<file path="src/rtl/sfr_access_master_pkg.sv">
// -----------------------------------------------------------------------------
// sfr_acc_pkg
// Shared types and constants for the SFR access master.
//   sfr_acc_state_t : access FSM states
//   SFR_SPACE_BASE  : lowest direct address that maps to the SFR space
//   SFR_WR_LAT      : acceptance-to-ack cycles for a write (no verify)
//   SFR_RD_LAT      : acceptance-to-ack cycles for a read
// -----------------------------------------------------------------------------
package sfr_acc_pkg;

    typedef enum logic [2:0] {
        ST_IDLE,
        ST_WRITE,
        ST_READ,
        ST_WAIT,
        ST_DONE
    } sfr_acc_state_t;

    localparam logic [7:0]  SFR_SPACE_BASE = 8'h80;
    localparam int unsigned SFR_WR_LAT     = 2;
    localparam int unsigned SFR_RD_LAT     = 3;

    // Direct addresses below 0x80 are internal RAM, never an SFR.
    function automatic logic in_sfr_space(input logic [7:0] a);
        return (a >= SFR_SPACE_BASE);
    endfunction

endpackage

</file>
<file path="src/rtl/sfr_access_master_if.sv">
// -----------------------------------------------------------------------------
// sfr_access_master_if
// Bundles the core request/response handshake and the SFR strobe bus.
//   Core side : req, we, bit_op, addr, wdata, wbit -> ack, err, rdata, rbit
//   SFR side  : sfr_addr, en, oe, Bb, position, din, bin -> sfr_hit, dout, bout
// Modports:
//   master : the access master (drives ack/rdata and the SFR strobes)
//   slave  : the environment (core + SFR bank/decoder)
// -----------------------------------------------------------------------------
interface sfr_access_master_if #(
    parameter int unsigned WIDTH = 8
);
    // core request / response
    logic             req;
    logic             we;
    logic             bit_op;
    logic [7:0]       addr;
    logic [WIDTH-1:0] wdata;
    logic             wbit;
    logic             ack;
    logic             err;
    logic [WIDTH-1:0] rdata;
    logic             rbit;
    // SFR strobe bus
    logic [7:0]       sfr_addr;
    logic             sfr_hit;
    logic             en;
    logic             oe;
    logic             Bb;
    logic [WIDTH-1:0] position;
    logic [WIDTH-1:0] din;
    logic             bin;
    logic [WIDTH-1:0] dout;
    logic             bout;

    modport master (
        input  req, we, bit_op, addr, wdata, wbit, sfr_hit, dout, bout,
        output ack, err, rdata, rbit, sfr_addr, en, oe, Bb, position, din, bin
    );

    modport slave (
        output req, we, bit_op, addr, wdata, wbit, sfr_hit, dout, bout,
        input  ack, err, rdata, rbit, sfr_addr, en, oe, Bb, position, din, bin
    );

endinterface

</file>
<file path="src/rtl/sfr_access_master_decode.sv">
// -----------------------------------------------------------------------------
// sfr_bitaddr_decode
// Maps an 8051 direct byte address or bit address onto the SFR bus fields.
//   i_addr       : direct byte address (byte op) or bit address (bit op)
//   i_bit_op     : 1 = bit access, 0 = byte access
//   o_sfr_addr   : byte address of the owning SFR
//   o_position   : one-hot bit select, all zero for byte ops
//   o_Bb         : 1 = byte, 0 = bit
// -----------------------------------------------------------------------------
module sfr_bitaddr_decode #(
    parameter int unsigned WIDTH = 8
) (
    input  logic [7:0]       i_addr,
    input  logic             i_bit_op,
    output logic [7:0]       o_sfr_addr,
    output logic [WIDTH-1:0] o_position,
    output logic             o_Bb
);

    always_comb begin
        o_sfr_addr = i_addr;
        o_position = '0;
        o_Bb       = 1'b1;
        if (i_bit_op) begin
            // Bit-addressable SFRs sit on 8-byte boundaries; low 3 bits pick the bit.
            o_sfr_addr = {i_addr[7:3], 3'b000};
            o_position = {{(WIDTH-1){1'b0}}, 1'b1} << i_addr[2:0];
            o_Bb       = 1'b0;
        end
    end

endmodule

</file>
<file path="src/rtl/sfr_access_master.sv">
// -----------------------------------------------------------------------------
// sfr_access_master
// Initiator side of the SFR port: turns core byte/bit read/write requests into
// en/oe strobes on the shared SFR bus and returns the registered SFR data.
//   clk   : single clock, rising edge
//   reset : asynchronous, active-low
//   bus   : sfr_access_master_if.master (core handshake + SFR strobe bus)
// Optional feature (macro SFR_ACC_VERIFY_EN): every write is followed by a
// read-back; err flags a mismatch and rdata/rbit return the read-back value.
// -----------------------------------------------------------------------------
module sfr_access_master
    import sfr_acc_pkg::*;
#(
    parameter int unsigned WIDTH = 8
) (
    input  logic                  clk,
    input  logic                  reset,
    sfr_access_master_if.master   bus
);

    sfr_acc_state_t   r_state;
    logic [7:0]       r_sfr_addr;
    logic [WIDTH-1:0] r_position;
    logic             r_Bb;
    logic [WIDTH-1:0] r_din;
    logic             r_bin;
    logic             r_en;
    logic             r_oe;
    logic             r_ack;
    logic             r_err;
    logic [WIDTH-1:0] r_rdata;
    logic             r_rbit;
`ifdef SFR_ACC_VERIFY_EN
    logic             r_we;
`endif

    logic [7:0]       w_dec_addr;
    logic [WIDTH-1:0] w_dec_pos;
    logic             w_dec_Bb;
    logic             w_accept_ok;

    sfr_bitaddr_decode #(.WIDTH(WIDTH)) u_decode (
        .i_addr     (bus.addr),
        .i_bit_op   (bus.bit_op),
        .o_sfr_addr (w_dec_addr),
        .o_position (w_dec_pos),
        .o_Bb       (w_dec_Bb)
    );

    // The decoder answers for the live address while idle, so the hit check
    // and the acceptance decision happen on the same edge.
    assign w_accept_ok  = in_sfr_space(bus.addr) && bus.sfr_hit;
    assign bus.sfr_addr = (r_state == ST_IDLE) ? w_dec_addr : r_sfr_addr;

    always_ff @(posedge clk or negedge reset) begin
        if (!reset) begin
            r_state    <= ST_IDLE;
            r_sfr_addr <= '0;
            r_position <= '0;
            r_Bb       <= 1'b1;
            r_din      <= '0;
            r_bin      <= 1'b0;
            r_en       <= 1'b0;
            r_oe       <= 1'b0;
            r_ack      <= 1'b0;
            r_err      <= 1'b0;
            r_rdata    <= '0;
            r_rbit     <= 1'b0;
`ifdef SFR_ACC_VERIFY_EN
            r_we       <= 1'b0;
`endif
        end else begin
            // Strobes and ack are single-cycle; they are set on the edge that
            // enters their state so they line up with that state's cycle.
            r_en  <= 1'b0;
            r_oe  <= 1'b0;
            r_ack <= 1'b0;
            case (r_state)
                ST_IDLE: begin
                    r_err <= 1'b0;
                    if (bus.req) begin
                        r_sfr_addr <= w_dec_addr;
                        r_position <= w_dec_pos;
                        r_Bb       <= w_dec_Bb;
                        r_din      <= bus.wdata;
                        r_bin      <= bus.wbit;
`ifdef SFR_ACC_VERIFY_EN
                        r_we       <= bus.we;
`endif
                        if (!w_accept_ok) begin
                            r_state <= ST_DONE;
                            r_ack   <= 1'b1;
                            r_err   <= 1'b1;
                        end else if (bus.we) begin
                            r_state <= ST_WRITE;
                            r_en    <= 1'b1;
                        end else begin
                            r_state <= ST_READ;
                            r_oe    <= 1'b1;
                        end
                    end
                end
                ST_WRITE: begin
`ifdef SFR_ACC_VERIFY_EN
                    r_state <= ST_READ;
                    r_oe    <= 1'b1;
`else
                    r_state <= ST_DONE;
                    r_ack   <= 1'b1;
                    r_err   <= 1'b0;
`endif
                end
                ST_READ: begin
                    r_state <= ST_WAIT;
                end
                ST_WAIT: begin
                    if (r_Bb) r_rdata <= bus.dout;
                    else      r_rbit  <= bus.bout;
`ifdef SFR_ACC_VERIFY_EN
                    // Read-back compare against the held write data (din/bin).
                    r_err <= r_we && (r_Bb ? (bus.dout != r_din) : (bus.bout != r_bin));
`else
                    r_err <= 1'b0;
`endif
                    r_state <= ST_DONE;
                    r_ack   <= 1'b1;
                end
                ST_DONE: begin
                    r_state <= ST_IDLE;
                    r_err   <= 1'b0;
                end
                default: begin
                    r_state <= ST_IDLE;
                end
            endcase
        end
    end

    assign bus.en       = r_en;
    assign bus.oe       = r_oe;
    assign bus.Bb       = r_Bb;
    assign bus.position = r_position;
    assign bus.din      = r_din;
    assign bus.bin      = r_bin;
    assign bus.ack      = r_ack;
    assign bus.err      = r_err;
    assign bus.rdata    = r_rdata;
    assign bus.rbit     = r_rbit;

endmodule

</file>
<file path="src/flat_wrapper.sv">
// flat-port wrapper written by rule: the top's interface ports become plain ports
module sfr_access_master_flat import sfr_acc_pkg::*;
#(
    parameter int unsigned WIDTH = 8
)
  (clk, reset, bus_req, bus_we, bus_bit_op, bus_addr, bus_wdata, bus_wbit, bus_sfr_hit, bus_dout, bus_bout, bus_ack, bus_err, bus_rdata, bus_rbit, bus_sfr_addr, bus_en, bus_oe, bus_Bb, bus_position, bus_din, bus_bin);
  sfr_access_master_if #(.WIDTH(WIDTH)) bus_i ();
  input  logic clk;
  input  logic reset;
  input wire logic [$bits(bus_i.req)-1:0] bus_req;
  input wire logic [$bits(bus_i.we)-1:0] bus_we;
  input wire logic [$bits(bus_i.bit_op)-1:0] bus_bit_op;
  input wire logic [$bits(bus_i.addr)-1:0] bus_addr;
  input wire logic [$bits(bus_i.wdata)-1:0] bus_wdata;
  input wire logic [$bits(bus_i.wbit)-1:0] bus_wbit;
  input wire logic [$bits(bus_i.sfr_hit)-1:0] bus_sfr_hit;
  input wire logic [$bits(bus_i.dout)-1:0] bus_dout;
  input wire logic [$bits(bus_i.bout)-1:0] bus_bout;
  output wire logic [$bits(bus_i.ack)-1:0] bus_ack;
  output wire logic [$bits(bus_i.err)-1:0] bus_err;
  output wire logic [$bits(bus_i.rdata)-1:0] bus_rdata;
  output wire logic [$bits(bus_i.rbit)-1:0] bus_rbit;
  output wire logic [$bits(bus_i.sfr_addr)-1:0] bus_sfr_addr;
  output wire logic [$bits(bus_i.en)-1:0] bus_en;
  output wire logic [$bits(bus_i.oe)-1:0] bus_oe;
  output wire logic [$bits(bus_i.Bb)-1:0] bus_Bb;
  output wire logic [$bits(bus_i.position)-1:0] bus_position;
  output wire logic [$bits(bus_i.din)-1:0] bus_din;
  output wire logic [$bits(bus_i.bin)-1:0] bus_bin;
  assign bus_i.req = bus_req;
  assign bus_i.we = bus_we;
  assign bus_i.bit_op = bus_bit_op;
  assign bus_i.addr = bus_addr;
  assign bus_i.wdata = bus_wdata;
  assign bus_i.wbit = bus_wbit;
  assign bus_i.sfr_hit = bus_sfr_hit;
  assign bus_i.dout = bus_dout;
  assign bus_i.bout = bus_bout;
  assign bus_ack = bus_i.ack;
  assign bus_err = bus_i.err;
  assign bus_rdata = bus_i.rdata;
  assign bus_rbit = bus_i.rbit;
  assign bus_sfr_addr = bus_i.sfr_addr;
  assign bus_en = bus_i.en;
  assign bus_oe = bus_i.oe;
  assign bus_Bb = bus_i.Bb;
  assign bus_position = bus_i.position;
  assign bus_din = bus_i.din;
  assign bus_bin = bus_i.bin;
  sfr_access_master #(.WIDTH(WIDTH)) u_core (.clk(clk), .reset(reset), .bus(bus_i));
endmodule
</file>
<file path="config.mk">
export PLATFORM = asap7
export DESIGN_NAME = sfr_access_master_flat
export DESIGN_NICKNAME = d
export VERILOG_FILES = /design/src/rtl/sfr_access_master_pkg.sv /design/src/rtl/sfr_access_master_if.sv /design/src/rtl/sfr_access_master_decode.sv /design/src/rtl/sfr_access_master.sv /design/src/flat_wrapper.sv
export SDC_FILE = /design/constraint.sdc
export NUM_CORES = 1
export LEC_CHECK = 0
export BUFFER_PORTS_ARGS = -buffer_cell BUFx2_ASAP7_75t_R
export CAP_MARGIN = 15
export CORE_MARGIN = 0.5
export CORE_UTILIZATION = 50
export CORNER = BC
export DETAILED_ROUTE_END_ITERATION = 8
export PLACE_DENSITY = 0.79
export SYNTH_ARGS = -nofsm -noshare
export SYNTH_HDL_FRONTEND = slang
export SYNTH_SLANG_ARGS = --single-unit
</file>
<file path="constraint.sdc">
# times in ps, capacitances in fF
create_clock -name clk -period 223 [get_ports clk]
set_input_delay 11.15 -clock clk [delete_from_list [all_inputs] [get_ports clk]]
set_output_delay 11.15 -clock clk [all_outputs]
set_load 0.5 [all_outputs]
</file>
==> results.py, run 1 <==
metrics = {
    "floorplanning": {
        "fp.dieW_um": 8.66,
        "die_h_um": 8.66,
        "start_util_pct": 50.9,
        "row_count": 28,
        "core_region_area_um2": 57.6,
        "dieArea_um2": 74.9,
        "io_pins": 71,
    },
    "worst_setup_path": {
        "worstSetupPathType": "reg2out",
        "critPathLaunchType": "flip-flop",
        "reg2reg_slack_ps": 52,
        "required_ps": 212,
        "crit_fanout": 14,
        "crit_arrival_ps": 200,
        "cp-end-kind": "primary output",
    },
    "place": {
        "placed_area_um2": 37.2,
        "io_buffers": 70,
        "hpwl_um": 389,
        "gp_congestion": 0.524,
    },
    "sta": {
        "finalCritPeriodShare_pct": 94.8,
        "skew_ps": 2.77,
        "finalSetupViolCount": 0,
        "max_freq_mhz": 4730,
        "fin_crit_ps": 211,
        "hold_violations": 0,
        "tightest_slew_ps": 77.7,
        "slew-limit-headroom_pct": 75.7,
        "slew_violations": 0,
        "rsz0062_at_grt": "false",
        "finalSetupTns_ps": 0,
    },
    "grt": {
        "grt_pass1_wl_um": 935,
        "overflow": 0,
        "grt_pass1_vias": 2275,
        "grt_usage_pct": 9.53,
        "grt_max_degree": 29,
    },
    "drt": {
        "wire_per_inst_um": 1.39,
        "drcViolationCount": 0,
        "postRouteWirelength_um": 559,
        "dr_wl_m3_um": 287,
        "ant_nets": 0,
        "dr.pass1.iters": 4,
        "drt-m2-wl_um": 203,
        "vias_per_cell": 5.86,
        "routed-wl-m4_um": 46,
        "routed-via-count": 2362,
        "drt_iter0_drc": 40,
    },
    "cells_and_area": {
        "multi_input_area_um2": 10.4,
        "synthToLayoutAreaGrowth_pct": 37.4,
        "register_area_um2": 15.9,
        "num_antenna_cells": 0,
        "design_area_um2": 40.3,
        "fin_nets": 380,
        "drive_above_1_share_pct": 43.5,
        "n_fill_cell": 321,
    },
    "cts": {
        "clock-root-buffer": "BUFx2",
        "cts_tree": "done",
        "ctsLongestPathBuffers": 2,
        "cts_sinks": 42,
        "htreeDepth": 2,
        "clock_latency_ps": 37,
        "clkTransAtPathRegs_ps": 25,
        "cts_buffers": 5,
    },
    "run_status": {
        "run_status": "finished clean",
    },
    "logic_synthesis": {
        "yosys_warnings": 1,
        "synth_cell_types": 23,
        "synthCells": 200,
        "synth.avg_cell_area_um2": 0.147,
        "synth-seq-cells": 42,
        "synth_seq_area_share_pct": 54.3,
        "syn_area_um2": 29.3,
    },
    "flow_run": {
        "maxCapViolCount": 0,
    },
    "pwr": {
        "power.density_nw_per_um2": 29200,
        "vdd_drop_max_mv": 7.30,
        "p_leak_nw": 18.3,
        "p_total_w": 0.00118,
    },
    "worst_hold_path": {
        "hp-class": "in2reg",
    },
}
[synthesized netlist by cell type, drive strengths merged]
cell type / n / area, um2
AND3: 1 / 0.0875
DFFASRHQN: 42 / 15.9
AND2: 11 / 0.962
AO32: 2 / 0.233
AO21: 34 / 3.06
AND4: 8 / 0.831
OR2: 1 / 0.0875
TIEHI: 1 / 0.0437
AND5: 7 / 0.816
OA211: 3 / 0.350
INV: 39 / 1.71
NOR2: 17 / 1.49
NAND2: 4 / 0.408
OA21: 10 / 1.02
OR4: 1 / 0.102
BUF: 11 / 1.25
OR5: 8 / 0.933
[cell families after synthesis]
logic type	Yosys count	synth area share, %
buffers and inverters	50	10.1
AOI/OAI and AO/OA	49	15.9
DFF	42	54.3
and+or+nand+nor	58	19.5
other	1	0.149
[cells in the final DEF, fill, tap and decap left out, drive strengths merged, types with 3 or more instances in the layout]
cell type and count:
OA21 10, BUF 117, INV 39, AO21 34
TIEHI 42, NAND2 4, DFFASRHQN 42, OA211 3
AND5 7, AND2 11, AND4 8, OR5 8
NOR2 17
[state kept, by name (all words and copies together), names as in the netlist, 3 cells and up]
signal,count
u_core.bus.rdata,8
u_core.bus.din,8
u_core.r_sfr_addr,8
u_core.bus.position,8
u_core.r_state,3
[report_power, final]
part,switching (W),internal [W]
sequential,0.0000642,0.000398
combinational,0.000279,0.000304
clock,0.0000814,0.0000506
[worst paths after layout]
check | start | to | cells past startpoint
setup / recovery | u_core.r_state[0] | bus_sfr_addr[0] | 5
max in group asynchronous | reset | u_core.bus.rdata[2] | 5
hold reg to reg | u_core.bus.din[3] | u_core.bus.din[3] | 2
setup reg to reg | u_core.r_state[2] | u_core.bus.position[1] | 4
hold / removal | bus_addr[0] | u_core.bus.position[3] | 3
min in group asynchronous | reset | u_core.bus.Bb | 5
[area by class of cell]
| cell class | count | share of cell area (%) |
|---|---|---|
| multi-input combinational | 107 | 25.8 |
| inverter | 39 | 4.24 |
| tie | 42 | 4.56 |
| tap | 56 | 4.06 |
| clock buffer | 6 | 1.34 |
| timing repair buffer | 111 | 20.5 |
| sequential | 42 | 39.5 |
[per-stage QoR]
step	instances	hold WS, ps	setup slack, ps	utilization (%)
3_5_place_dp	362	24.2	48.4	64.6
2_1_floorplan	241	-14.6	66.1	-
4_1_cts	402	3.09	2.98	69.8
6_report	403	3.68	11.6	70.0
5_1_grt	403	3.19	4.99	70.0
3_3_place_gp	362	24.3	51.6	64.6
[what timing repair did]
item / CTS / global route
setup endpoints to repair: 0 / 7
setup buffers: 0 / 1
resized for setup: 0 / 1
hold buffers: 34 / 0
hold endpoints to repair: 46 / 0
[critical path, stage by stage (launching register included)]
cell         delay, ps
DFFASRHQNx1         54
AND3x2              35
BUFx3               28
NOR2x1              11
AO21x1              17
BUFx2               13
[layer usage]
layer | GRT usage [%] | part of all wire [%] | up-vias
M7 | 0 | 0 | -
M6 | 0 | 0 | 0
M5 | 3.02 | 3.9 | 0
M4 | 3.28 | 8.2 | 44
M3 | 19.6 | 51 | 143
M2 | 20.7 | 36 | 1255
M1 | - | - | 920
(Power assumes the default switching activity.)
==> run 2, diff against run 1 <==
--- a/config.mk
+++ b/config.mk
@@ -11,7 +11,9 @@
 export CORE_UTILIZATION = 50
 export CORNER = BC
 export DETAILED_ROUTE_END_ITERATION = 8
-export PLACE_DENSITY = 0.79
+export GPL_TIMING_DRIVEN = 0
+export PLACE_DENSITY = 0.76
+export RECOVER_POWER = 50
 export SYNTH_ARGS = -nofsm -noshare
 export SYNTH_HDL_FRONTEND = slang
 export SYNTH_SLANG_ARGS = --single-unit
==> run 2 against run 1 <==
Against the previous run: highest routed layer unchanged; clock skew increased by 0.29 ps; clock-buffer cell count rose by 2; final cell count increased by 0.25%; critical endpoint is now bus_sfr_addr[7]; routed wire length decreased by 1.1%; non-clock buffer count is 1 lower; register-to-register slack lost 9 ps; clock power increased by 32%.
==> results.py, run 2 (same netlist as run 1, synthesis figures left out) <==
metrics = {
    "pwr": {
        "vdd_drop_max_mv": 8.44,
        "power.density_nw_per_um2": 30900,
        "p_leak_nw": 18.8,
    },
    "worst_setup_path": {
        "r2r_start": "u_core.r_state[0]",
        "critPathLaunchType": "flip-flop",
        "crit_fanout": 10,
        "critPathSlowestCell": "DFFASRHQNx1",
        "worstSetupPathType": "reg2out",
        "crit_arrival_ps": 200,
        "crit_chain": "AND3x1 -> BUFx6f -> BUFx3 -> AO21x1 -> BUFx2",
        "crit_start": "u_core.r_state[0]",
        "slowest_delay_ps": 61,
        "cp-end-kind": "primary output",
        "required_ps": 212,
    },
    "sta": {
        "skew_ps": 3.06,
        "hold_violations": 0,
        "fin_crit_ps": 211,
        "finalSetupTns_ps": 0,
        "finalCritPeriodShare_pct": 94.5,
        "slew-limit-headroom_pct": 55.1,
        "max_freq_mhz": 4740,
        "rsz0062_at_grt": "false",
        "slew_violations": 0,
        "tightest_slew_ps": 144,
        "finalSetupViolCount": 0,
    },
    "cts": {
        "hold_buffers": 30,
        "cts_setup_buffers": 0,
        "cts_resized": 0,
        "clock_latency_ps": 38,
        "ctsLongestPathBuffers": 2,
        "cts_sinks": 42,
        "cts_tree": "done",
        "clock-root-buffer": "BUFx2",
        "cts_buffers": 5,
        "htreeDepth": 2,
        "clkTransAtPathRegs_ps": 27,
    },
    "grt": {
        "grt_max_degree": 43,
        "overflow": 0,
        "grt_pass1_wl_um": 926,
        "grt_pass1_vias": 2225,
        "grt_usage_pct": 9.51,
    },
    "floorplanning": {
        "core_region_area_um2": 57.6,
        "start_util_pct": 50.9,
        "io_pins": 71,
        "row_count": 28,
        "fp.dieW_um": 8.66,
        "dieArea_um2": 74.9,
        "die_h_um": 8.66,
    },
    "drt": {
        "wire_per_inst_um": 1.37,
        "vias_per_cell": 5.82,
        "ant_nets": 0,
        "postRouteWirelength_um": 553,
        "routed-via-count": 2350,
        "drt-m2-wl_um": 211,
        "dr_wl_m3_um": 277,
        "dr.pass1.iters": 4,
        "routed-wl-m4_um": 44,
        "drcViolationCount": 0,
        "drt_iter0_drc": 48,
    },
    "cells_and_area": {
        "mostFrequentLayoutCell": "BUFx2",
        "design_area_um2": 40.8,
        "num_antenna_cells": 0,
        "synthToLayoutAreaGrowth_pct": 39.2,
        "fin_nets": 379,
        "n_fill_cell": 340,
        "mostFrequentLayoutCells": "BUFx2 (109), DFFASRHQNx1 (42), TIEHIx1 (42)",
        "final_cells": 404,
        "drive_above_1_share_pct": 43.4,
    },
    "place": {
        "dpl.cell_count": 366,
        "placed_area_um2": 37.8,
        "gp_congestion": 0.528,
        "hpwl_um": 381,
        "io_buffers": 69,
    },
    "worst_hold_path": {
        "hp-class": "in2async",
    },
    "flow_run": {
        "maxCapViolCount": 0,
    },
    "run_status": {
        "run_status": "finished clean",
    },
}
[run 2: cell count changes in the layout (fill, tap and decap cells not counted), sizes merged]
| cell | previous run | this run |
|---|---|---|
| BUF | 117 | 118 |
[run 2: metal layers]
layer  GRT usage (%)  up-vias  share of wire (%)
M6                 0        0                  0
M3              19.0      135                 50
M4              3.28       41                8.0
M2              21.5     1254                 38
M1                 -      920                  -
M5              2.85        0                3.4
M7                 0        -                  0
[run 2: worst max-delay path, delay by kind of cell, from the launching register on]
family,cells,cell delay (ps)
simple gates,1,26
buf+inv,3,52
flops,1,61
compound gates,1,16
[run 2: where the power goes]
part           total [W]  switching (W)  internal [W]  leakage [nW]
Clock           0.000174      0.0000880     0.0000865         0.641
Sequential      0.000457      0.0000591      0.000398          4.59
Combinational   0.000628       0.000292      0.000335          13.6
[run 2: path summary, 6_finish.rpt]
kind | end | slack, ps | cells after the start
worst max-delay path | bus_sfr_addr[7] | 12 | 5
worst min-delay path | u_core.r_sfr_addr[0] | 2 | 2
worst max register to register | u_core.bus.en | 43 | 5
worst min register to register | u_core.bus.din[2] | 48 | 2
max in group asynchronous | u_core.bus.Bb | 157 | 2
min in group clk | u_core.bus.position[3] | 3 | 3
[run 2: layout make-up]
| class | instances | area, um2 | area share, % |
|---|---|---|---|
| Multi-Input combinational cell | 107 | 10.4 | 25.4 |
| Sequential cell | 42 | 15.9 | 39.0 |
| Buffer | 11 | 1.25 | 3.07 |
| Timing Repair Buffer | 99 | 7.22 | 17.7 |
| Tap cell | 56 | 1.63 | 4.00 |
| Tie cell | 42 | 1.84 | 4.50 |
| Clock buffer | 8 | 0.846 | 2.07 |
| Inverter | 39 | 1.71 | 4.18 |
[run 2: through the flow]
| stage | setup WS [ps] | utilization, % | hold slack [ps] | total power, W |
|---|---|---|---|---|
| floorplan | 66.1 | - | -14.6 | 0.000895 |
| global placement | 58.1 | 65.6 | 26.9 | 0.00108 |
| detailed placement | 57.5 | 65.6 | 27.2 | 0.00108 |
| global route | 7.26 | 70.9 | 1.13 | 0.00130 |
| CTS | 13.6 | 70.9 | 0.974 | 0.00126 |
| finish | 12.2 | 70.9 | 1.67 | 0.00126 |
==> run 3, diff against run 2 <==
--- a/config.mk
+++ b/config.mk
@@ -5,14 +5,15 @@
 export SDC_FILE = /design/constraint.sdc
 export NUM_CORES = 1
 export LEC_CHECK = 0
+export ABC_AREA = 1
 export BUFFER_PORTS_ARGS = -buffer_cell BUFx2_ASAP7_75t_R
 export CAP_MARGIN = 15
 export CORE_MARGIN = 0.5
-export CORE_UTILIZATION = 50
+export CORE_UTILIZATION = 42
 export CORNER = BC
 export DETAILED_ROUTE_END_ITERATION = 8
 export GPL_TIMING_DRIVEN = 0
-export PLACE_DENSITY = 0.76
+export PLACE_DENSITY = 0.63
 export RECOVER_POWER = 50
 export SYNTH_ARGS = -nofsm -noshare
 export SYNTH_HDL_FRONTEND = slang
==> run 3 against run 2 <==
Against the previous run: hold slack improved by 1.5 ps; fmax up 4.3%; via count up 12%; die area increased by 49%; worst setup slack improved by 8.7 ps; routed wire length up 16%; clock skew decreased by 0.62 ps; sequential share of layout area is 8.2 points lower; global-route usage down 1.9 points; synthesized cell count is 32% higher; synthesized area is 31% higher; clock-buffer cell count decreased by 1.
==> results.py, run 3 <==
metrics = {
    "pwr": {
        "p_leak_nw": 25.7,
        "vdd_drop_max_mv": 4.08,
        "power.density_nw_per_um2": 15000,
    },
    "sta": {
        "rsz0062_at_grt": "false",
        "fin_crit_ps": 202,
        "slew_violations": 0,
        "slew-limit-headroom_pct": 55.3,
        "finalCritPeriodShare_pct": 90.6,
        "finalSetupViolCount": 0,
        "finalSetupTns_ps": 0,
        "skew_ps": 2.45,
        "max_freq_mhz": 4950,
        "tightest_slew_ps": 143,
        "hold_violations": 0,
    },
    "drt": {
        "routed-via-count": 2631,
        "dr.pass1.iters": 2,
        "drt_iter0_drc": 21,
        "ant_nets": 0,
        "vias_per_cell": 5.21,
        "postRouteWirelength_um": 639,
        "wire_per_inst_um": 1.27,
        "drcViolationCount": 0,
    },
    "cts": {
        "clock-root-buffer": "BUFx2",
        "cts_buffers": 5,
        "clkTransAtPathRegs_ps": 27,
        "clock_latency_ps": 38,
        "htreeDepth": 2,
        "cts_tree": "done",
        "cts_sinks": 42,
        "cts_resized": 0,
        "ctsLongestPathBuffers": 2,
    },
    "place": {
        "dpl.cell_count": 444,
        "hpwl_um": 463,
        "gp_congestion": 0.511,
        "io_buffers": 69,
    },
    "logic_synthesis": {
        "synthCells": 264,
        "synth_top_flop_cell": "DFFASRHQNx1",
        "yosys.area.top_type": "DFFASRHQNx1",
        "yosysTopAreaCellShare_pct": 41.6,
        "yosys_warnings": 1,
        "synth_cell_types": 24,
        "synth_seq_area_share_pct": 41.6,
        "synth.avg_cell_area_um2": 0.145,
        "netlist_top_cells_count": "INVx1 (44), DFFASRHQNx1 (42), NAND2x2 (37), NAND2x1 (35), NOR2x1 (35)",
        "synth.most_common_cell": "INVx1",
        "synth.top_cells.by_area": "DFFASRHQNx1 (42%), NAND2x2 (14%), OAI21x1 (10%), NAND2x1 (8.0%), NOR2x1 (8.0%)",
        "syn_area_um2": 38.3,
        "synth-seq-cells": 42,
        "async_reset_ff_share_pct": 100,
    },
    "worst_setup_path": {
        "slowest_delay_ps": 45,
        "critPathLaunchType": "flip-flop",
        "crit_chain": "BUFx6f -> NAND2x2 -> NOR2x2 -> BUFx6f -> NAND2x1 -> OAI21x1 -> BUFx2",
        "crit_top_cell": "BUFx6f",
        "critPathSlowestCell": "DFFASRHQNx1",
        "crit_arrival_ps": 191,
        "crit_fanout": 10,
        "worstSetupPathType": "reg2out",
        "cp-end-kind": "primary output",
        "required_ps": 212,
    },
    "floorplanning": {
        "core_region_area_um2": 89.8,
        "fp.dieW_um": 10.5,
        "start_util_pct": 42.6,
        "io_pins": 71,
        "row_count": 35,
        "dieArea_um2": 111,
        "die_h_um": 10.5,
    },
    "cells_and_area": {
        "mostFrequentLayoutCells": "BUFx2 (132), INVx1 (44), DFFASRHQNx1 (42), TIEHIx1 (42), NAND2x2 (37)",
        "final_cells": 505,
        "multi_input_area_um2": 18.6,
        "register_area_um2": 15.9,
        "num_antenna_cells": 0,
        "n_fill_cell": 535,
        "synthToLayoutAreaGrowth_pct": 34.9,
        "fin_nets": 467,
        "mostFrequentLayoutCell": "BUFx2",
        "drive_above_1_share_pct": 43.0,
    },
    "grt": {
        "grt_usage_pct": 7.61,
        "overflow": 0,
        "grt_max_degree": 43,
        "grt_pass1_wl_um": 1100,
        "grt_pass1_vias": 2618,
    },
    "worst_hold_path": {
        "hp-class": "in2reg",
    },
    "run_status": {
        "run_status": "finished clean",
    },
    "flow_run": {
        "maxCapViolCount": 0,
    },
}
## run 3: cell count changes in the layout (fill, tap and decap cells not counted), sizes merged, moves of 10 or more
cell | previous run | this run
BUF | 118 | 142
OA21 | 10 | 0
NOR2 | 17 | 36
NAND2 | 4 | 72
OAI21 | 0 | 34
AO21 | 34 | 1
## run 3: metrics by stage
step	utilization (%)	hold slack [ps]	cell area, um2	total power (W)	setup slack [ps]
floorplan	-	-14.6	40.1	0.000539	71.1
detailed placement	52.5	25.6	47.2	0.000627	52.4
global route	57.5	3.22	51.7	0.000804	11.9
CTS	57.2	2.89	51.4	0.000773	6.44
finish	57.5	3.16	51.7	0.000773	21.0
global placement	52.5	25.6	47.2	0.000624	53.7
## run 3: timing repair
action / in CTS / in global routing
endpoints found under the hold margin: 55 / 0
setup buffers: 0 / 3
setup endpoints to repair: 0 / 1
hold buffers: 51 / 0
## run 3: cell type report
cell class | count | share of cell area (%)
Tie cell | 42 | 3.56
Timing Repair Buffer | 123 | 17.4
Inverter | 46 | 4.23
Clock buffer | 7 | 0.988
Multi-Input combinational cell | 163 | 36.0
Tap cell | 70 | 3.95
Sequential cell | 42 | 30.8
Buffer | 12 | 2.96
## run 3: worst paths after layout
path                                         from                    to  slack, ps  cells past startpoint
worst max-delay path            u_core.r_state[0]       bus_sfr_addr[0]         21                      7
worst min register to register  u_core.bus.din[7]     u_core.bus.din[7]         46                      3
worst max register to register  u_core.r_state[1]  u_core.r_sfr_addr[4]         54                      6
min in group asynchronous                   reset     u_core.bus.din[5]          6                      2
max in group asynchronous                   reset         u_core.bus.Bb        161                      2
worst min-delay path                  bus_addr[2]  u_core.r_sfr_addr[2]          3                      5
## run 3: power by group
group	internal, W	switching (W)	leakage, nW
Sequential	0.000270	0.0000204	4.68
Clock	0.0000419	0.0000881	0.304
Combinational	0.000148	0.000205	20.8
Total	0.000460	0.000313	25.7
## run 3: worst max-delay path: cells and delay by family, from the launching register on
family	cells	cell delay [ps]
flip-flops	1	45
AO/OA/AOI/OAI	1	10
buffers and inverters	3	53
AND/OR/NAND/NOR	3	42
## run 3: kinds of logic after synthesis
logic type | after synthesis | synth area share, %
AND/OR/NAND/NOR | 119 | 35.3
buffers and inverters | 58 | 9.71
AO/OA/AOI/OAI | 44 | 13.3
flip-flops | 42 | 41.6
other | 1 | 0.114
## run 3: metal layers
layer	up-vias	global-route usage, %	wire length [um]
M7	-	0	0
M6	0	0	0
M5	0	1.90	20
M4	40	2.67	52
M3	117	16.0	328
M2	1393	16.4	238
M1	1081	-	-
